## config.mk

```make
export PLATFORM = asap7
export DESIGN_NAME = wb_regfile
export DESIGN_NICKNAME = d
export VERILOG_FILES = /design/src/rtl/core_pkg.sv /design/src/rtl/regfile_2r1w.sv /design/src/rtl/wb_regfile.sv
export SDC_FILE = /design/constraint.sdc
export NUM_CORES = 2
export LEC_CHECK = 0
export ABC_AREA = 1
export BUFFER_PORTS_ARGS = -buffer_cell BUFx2_ASAP7_75t_R
export CORE_ASPECT_RATIO = 1.5
export CORE_MARGIN = 1
export CORE_UTILIZATION = 54
export CORNER = BC
export CTS_BUF_LIST = BUFx4_ASAP7_75t_R BUFx8_ASAP7_75t_R
export CTS_CLUSTER_SIZE = 12
export DETAILED_ROUTE_END_ITERATION = 6
export GPL_ROUTABILITY_DRIVEN = 0
export GPL_TIMING_DRIVEN = 0
export HOLD_SLACK_MARGIN = 3.0
export PLACE_DENSITY = 0.73
export SETUP_SLACK_MARGIN = 2.0
export SYNTH_ARGS = -nofsm -noshare
export SYNTH_HDL_FRONTEND = slang
export SYNTH_HIERARCHICAL = 1
export SYNTH_MINIMUM_KEEP_SIZE = 0
export SYNTH_SLANG_ARGS = --single-unit
export TNS_END_PERCENT = 1
```

## constraint.sdc

```tcl
# times in ps, capacitances in fF
create_clock -name clk -period 375 [get_ports clk]
set_clock_uncertainty 20 [all_clocks]
set_input_delay 37.5 -clock clk [delete_from_list [all_inputs] [get_ports clk]]
set_output_delay 37.5 -clock clk [all_outputs]
set_load 1 [all_outputs]
```

## src/rtl/core_pkg.sv

```systemverilog
// rtl/core_pkg.sv - shared RV32I core types and constants for the writeback stage
package core_pkg;

  localparam int XLEN  = 32;
  localparam int NREGS = 32;

  // Writeback result select encodings
  typedef enum logic [1:0] {
    RES_ALU  = 2'b00,
    RES_MEM  = 2'b01,
    RES_PC4  = 2'b10,
    RES_RSVD = 2'b11
  } result_src_t;

  typedef logic [4:0] reg_idx_t;

endpackage

```

## src/rtl/regfile_2r1w.sv

```systemverilog
// rtl/regfile_2r1w.sv - integer register file, two combinational reads, one write, write-through bypass
module regfile_2r1w
  import core_pkg::*;
#(
  parameter int XLEN  = core_pkg::XLEN,
  parameter int NREGS = core_pkg::NREGS
) (
  input  logic            clk,
  input  logic            rst,
  input  logic            we,
  input  reg_idx_t        waddr,
  input  logic [XLEN-1:0] wdata,
  input  reg_idx_t        raddr1,
  input  reg_idx_t        raddr2,
  output logic [XLEN-1:0] rdata1,
  output logic [XLEN-1:0] rdata2,
  output logic            commit
);

  // Entry 0 is cleared on reset and never written, so it is a constant zero store.
  logic [XLEN-1:0] regs [NREGS];

  // A write is real only when it targets x1..x31 outside of reset.
  assign commit = we && (waddr != '0) && !rst;

  // Storage update: synchronous clear of every entry, otherwise commit the write.
  always_ff @(posedge clk) begin
    if (rst) begin
      for (int i = 0; i < NREGS; i++) begin
        regs[i] <= '0;
      end
    end else if (commit) begin
      regs[waddr] <= wdata;
    end
  end

  // Read ports: x0 is zero, a same-cycle commit to the read index bypasses storage.
  always_comb begin
    rdata1 = regs[raddr1];
    rdata2 = regs[raddr2];
    if (raddr1 == '0) begin
      rdata1 = '0;
    end else if (commit && (raddr1 == waddr)) begin
      rdata1 = wdata;
    end
    if (raddr2 == '0) begin
      rdata2 = '0;
    end else if (commit && (raddr2 == waddr)) begin
      rdata2 = wdata;
    end
  end

endmodule

```

## src/rtl/wb_regfile.sv

```systemverilog
// rtl/wb_regfile.sv - writeback result select, register file commit and committed-write counter
module wb_regfile
  import core_pkg::*;
#(
  parameter int XLEN  = core_pkg::XLEN,
  parameter int NREGS = core_pkg::NREGS,
  parameter int CNT_W = 32
) (
  input  logic             clk,
  input  logic             rst,
  input  logic             RegWriteW,
  input  logic [1:0]       ResultSrcW,
  input  logic [XLEN-1:0]  AluResultW,
  input  logic [XLEN-1:0]  ReadDataW,
  input  logic [4:0]       RdW,
  input  logic [XLEN-1:0]  PCPlus4W,
  input  logic [4:0]       Rs1D,
  input  logic [4:0]       Rs2D,
  output logic [XLEN-1:0]  RD1D,
  output logic [XLEN-1:0]  RD2D,
  output logic [XLEN-1:0]  ResultW,
  output logic [CNT_W-1:0] WriteCount
);

  logic commit;

  // Result select; the reserved code yields zero so a bad decode is visible, not random.
  always_comb begin
    ResultW = '0;
    case (result_src_t'(ResultSrcW))
      RES_ALU:  ResultW = AluResultW;
      RES_MEM:  ResultW = ReadDataW;
      RES_PC4:  ResultW = PCPlus4W;
      default:  ResultW = '0;
    endcase
  end

  regfile_2r1w #(
    .XLEN  (XLEN),
    .NREGS (NREGS)
  ) u_regfile (
    .clk    (clk),
    .rst    (rst),
    .we     (RegWriteW),
    .waddr  (RdW),
    .wdata  (ResultW),
    .raddr1 (Rs1D),
    .raddr2 (Rs2D),
    .rdata1 (RD1D),
    .rdata2 (RD2D),
    .commit (commit)
  );

  // Committed-write counter, wraps freely.
  always_ff @(posedge clk) begin
    if (rst) begin
      WriteCount <= '0;
    end else if (commit) begin
      WriteCount <= WriteCount + 1'b1;
    end
  end

endmodule

```

==> metrics.md <==
| Metric | Value |
|---|---|
| Gate Count Post-Synth | 7543 |
| Final hold violations | 0 |
| GR M2 Demand/Resource | 0.402 |
| CTS buffer count | 110 |
| CTS H-tree lvls | 3 |
| Register area share after synthesis | 0.319 |
| GRT overflow | 0 |
| Area after DPL | 966 µm² |
| GRT M3 Usage | 0.496 |
| Synth top area cells | DFFHQNx1 32%, AO22x1 13%, OAI21x1 9.3% |
| Worst R2R Setup Slack | 153 ps |
| Via/cell ratio | 9.51 |
| CP Class | in2out |
| Power share of the clock group | 0.368 |
| GR Layer Usage M4 | 0.128 |
| PortBufs | 232 |
| Synth Area per Inst | 0.124 µm² |
| Hold Slack | 14.7 ps |
| Post-synth top cells | 1024 x DFFHQNx1, 982 x INVx1, 910 x AO22x1 |
| Switching share of power | 0.305 |
| Internal Power | 6.68 mW |
| Post-route setup slack | -10.3 ps |
| Synth Flop Type | DFFHQNx1 |
| Initial Util | 0.544 |
| Detailed-placement wirelength estimate | 32.2 mm |
| Num ports | 244 |
| Final Setup Violations | 11 |
| Slew of the pin with the lowest slew margin | 146 ps |
| Max clock buf depth | 3 |
| Drt drc | 0 |
| Cell Pwr Density | 9550 nW/µm² |
| Vias in the first global route | 69800 |
| Die area | 1910 µm² |
| Fin crit period | 385 ps |
| Post-route cell area | 1010 µm² |
| Post-synth ARST share | 0 |
| Placed insts | 8246 |
| Number of diodes | 0 |
| Leak pwr | 572 nW |
| Violated checks | setup timing |
| Distinct cells, synth | 39 |
| Top cell type's share of synthesized area | 0.319 |
| Die Wd | 36.0 µm |
| Detailed Routing Iterations Pass 1 | 5 |
| Slew headroom | 0.543 |
| TritonCTS clock tree | done |
| Detailed-route wire length per cell | 4.80 µm |
| Startpoint types | primary input |
| CP peak stage delay | 43 ps |
| All-layer global routing usage | 0.250 |
| Pin count of the biggest net entering global routing | 15 |
| Max FO, Critical Path | 10 |
| Clk Latency, worst-skew pair | 83 ps |
| Max_cap viols | 0 |
| Critical-path top delay cell | BUFx2 |
| Top-count cell post-synth | DFFHQNx1 |
| Fmax | 2600 MHz |
| ANT nets after route | 0 |
| Fin. max-slew vios | 0 |
| Clock transition at path regs | 12 ps |
| WP data arrival | 328 ps |
| Die Ht | 53.0 µm |
| Run status | finished with violations |
| Syn. warnings | 33 |
| DRT Wirelength | 41.2 mm |
| Root buf cell | BUFx8 |
| Sw power | 2.93 mW |
| # rows | 188 |
| Core area | 1720 µm² |
| GRT Max-Usage Layer | M3 |
| CP required | 318 ps |
| Nets | 8149 |
| CP Capture Type | output port |
| Ratio of cells with drive above 1 in the final layout | 0.214 |
| Net Count, Synth | 7659 |
| First-pass GRT wire length | 53.1 mm |
| Sink Count | 1024 |
| Unrepaired setup endpoints after global routing | yes |
| Sequential power share | 0.435 |
| Most numerous cell on the critical path | BUFx2 |
| Maximum VDD drop | 3.61 mV |
| Min-Delay Path Class | in2reg |
| Area Growth Syn to Fin | 7.61% |
| Vias | 81800 |
| Drt first-iter violations | 1707 |
| Seq cells post-synth | 1024 |
| Top cell type by total area after synthesis | DFFHQNx1 |
| Synthesized area | 936 µm² |
| Worst path cell trace | BUFx3 -> INVx2 -> BUFx2 -> BUFx2 -> BUFx2 -> AOI21x1 -> OAI21x1 -> AOI21x1 -> NAND2x1 -> AOI21x1 -> BUFx2 |
| Non-Filler Instances | 8593 |
| Pwr Total | 9.61 mW |
| Combinational power share | 0.197 |
| Tcrit/Tclk final | 1.03 |
layout by cell type (no fill, tap or decap), types with 23 or more instances in the layout:
cell      synthesis  final
AND2x2          124    124
OA21x2          231    231
AND3x1           84     84
NOR2x1          762    762
AO21x1          544    544
INVx1           982    982
OAI21x1         743    743
AOI21x1         587    587
INVx2             8     24
BUFx4            16     54
DFFHQNx1       1024   1024
AOI211x1         84     84
BUFx2           628   1004
NAND3x1         131    131
NOR2x2           23     23
AO22x1          910    910
OAI22x1          90     90
BUFx3            60     62
NAND2x1         322    322
NOR3x1           92     92
BUFx8             0    141
power groups by stage:
stage | Combinational [mW] | Clock, mW | Sequential, mW
2_1_floorplan | 1.23 | 0 | 4.31
3_3_place_gp | 1.75 | 0 | 4.31
3_5_place_dp | 1.76 | 0 | 4.31
4_1_cts | 1.81 | 3.48 | 4.18
5_1_grt | 1.88 | 3.61 | 4.18
6_report | 1.89 | 3.54 | 4.18
path summary, 6_finish.rpt:
path         cells after the start               endpoint                  from
max                             11                RD2D[2]               Rs2D[0]
min                              5  u_regfile/regs[5][10]          PCPlus4W[10]
max reg2reg                      7         WriteCount[31]         WriteCount[8]
min reg2reg                      1   u_regfile/regs[2][3]  u_regfile/regs[2][3]
registers in the layout, indices dropped and copies added (netlist names):
| register | cells |
|---|---|
| WriteCount | 32 |
| u_regfile/regs | 992 |
stage by stage:
stage	setup TNS [ps]	worst slack [ps]	utilization
after floorplan	0	122	-
after global placement	0	1.11	0.561
after detailed placement	0	0.871	0.561
after CTS	0	8.68	0.585
after global routing	0	0.518	0.585
final	-36.8	-10.3	0.585
worst max-delay path, delay by kind of cell:
| kind | cells | cell delay [ps] |
|---|---|---|
| AOI/OAI and AO/OA | 4 | 64 |
| buffers and inverters | 6 | 180 |
| and+or+nand+nor | 1 | 13 |
routing by layer:
layer / wire [µm] / vias up
M5: 5260 / 213
M3: 18800 / 8882
M7: 422 / -
M1: - / 26600
M2: 9640 / 43500
M6: 258 / 63
M4: 6850 / 2448
cell type report:
type	instances	area [µm²]
Timing Repair Buffer	379	27.6
Inverter	993	43.7
Fill cell	9183	714
Clock inverter	22	1.37
Multi-Input combinational cell	4788	535
Clock buffer	179	28.5
Sequential cell	1024	299
Buffer	737	58.4
Tap cell	471	13.7
timing repair:
item / CTS / global route
setup buffers: 0 / 0
setup endpoints to repair: 1 / 3
hold buffers: 147 / 0
endpoints found under the hold margin: 530 / 0
pin swaps: 0 / 0
gates resized for setup: 1 / 1
logic make-up (layout without fill, tap and decap cells):
group           Yosys count  count (layout)  share of synthesized area
flops                  1024            1024                      0.319
buf+inv                1731            2310                      0.109
compound gates         3214            3214                      0.404
simple gates           1564            1564                      0.166
xor+xnor                 10              10                    0.00171
Note: power is estimated with default switching activity, not from simulation.
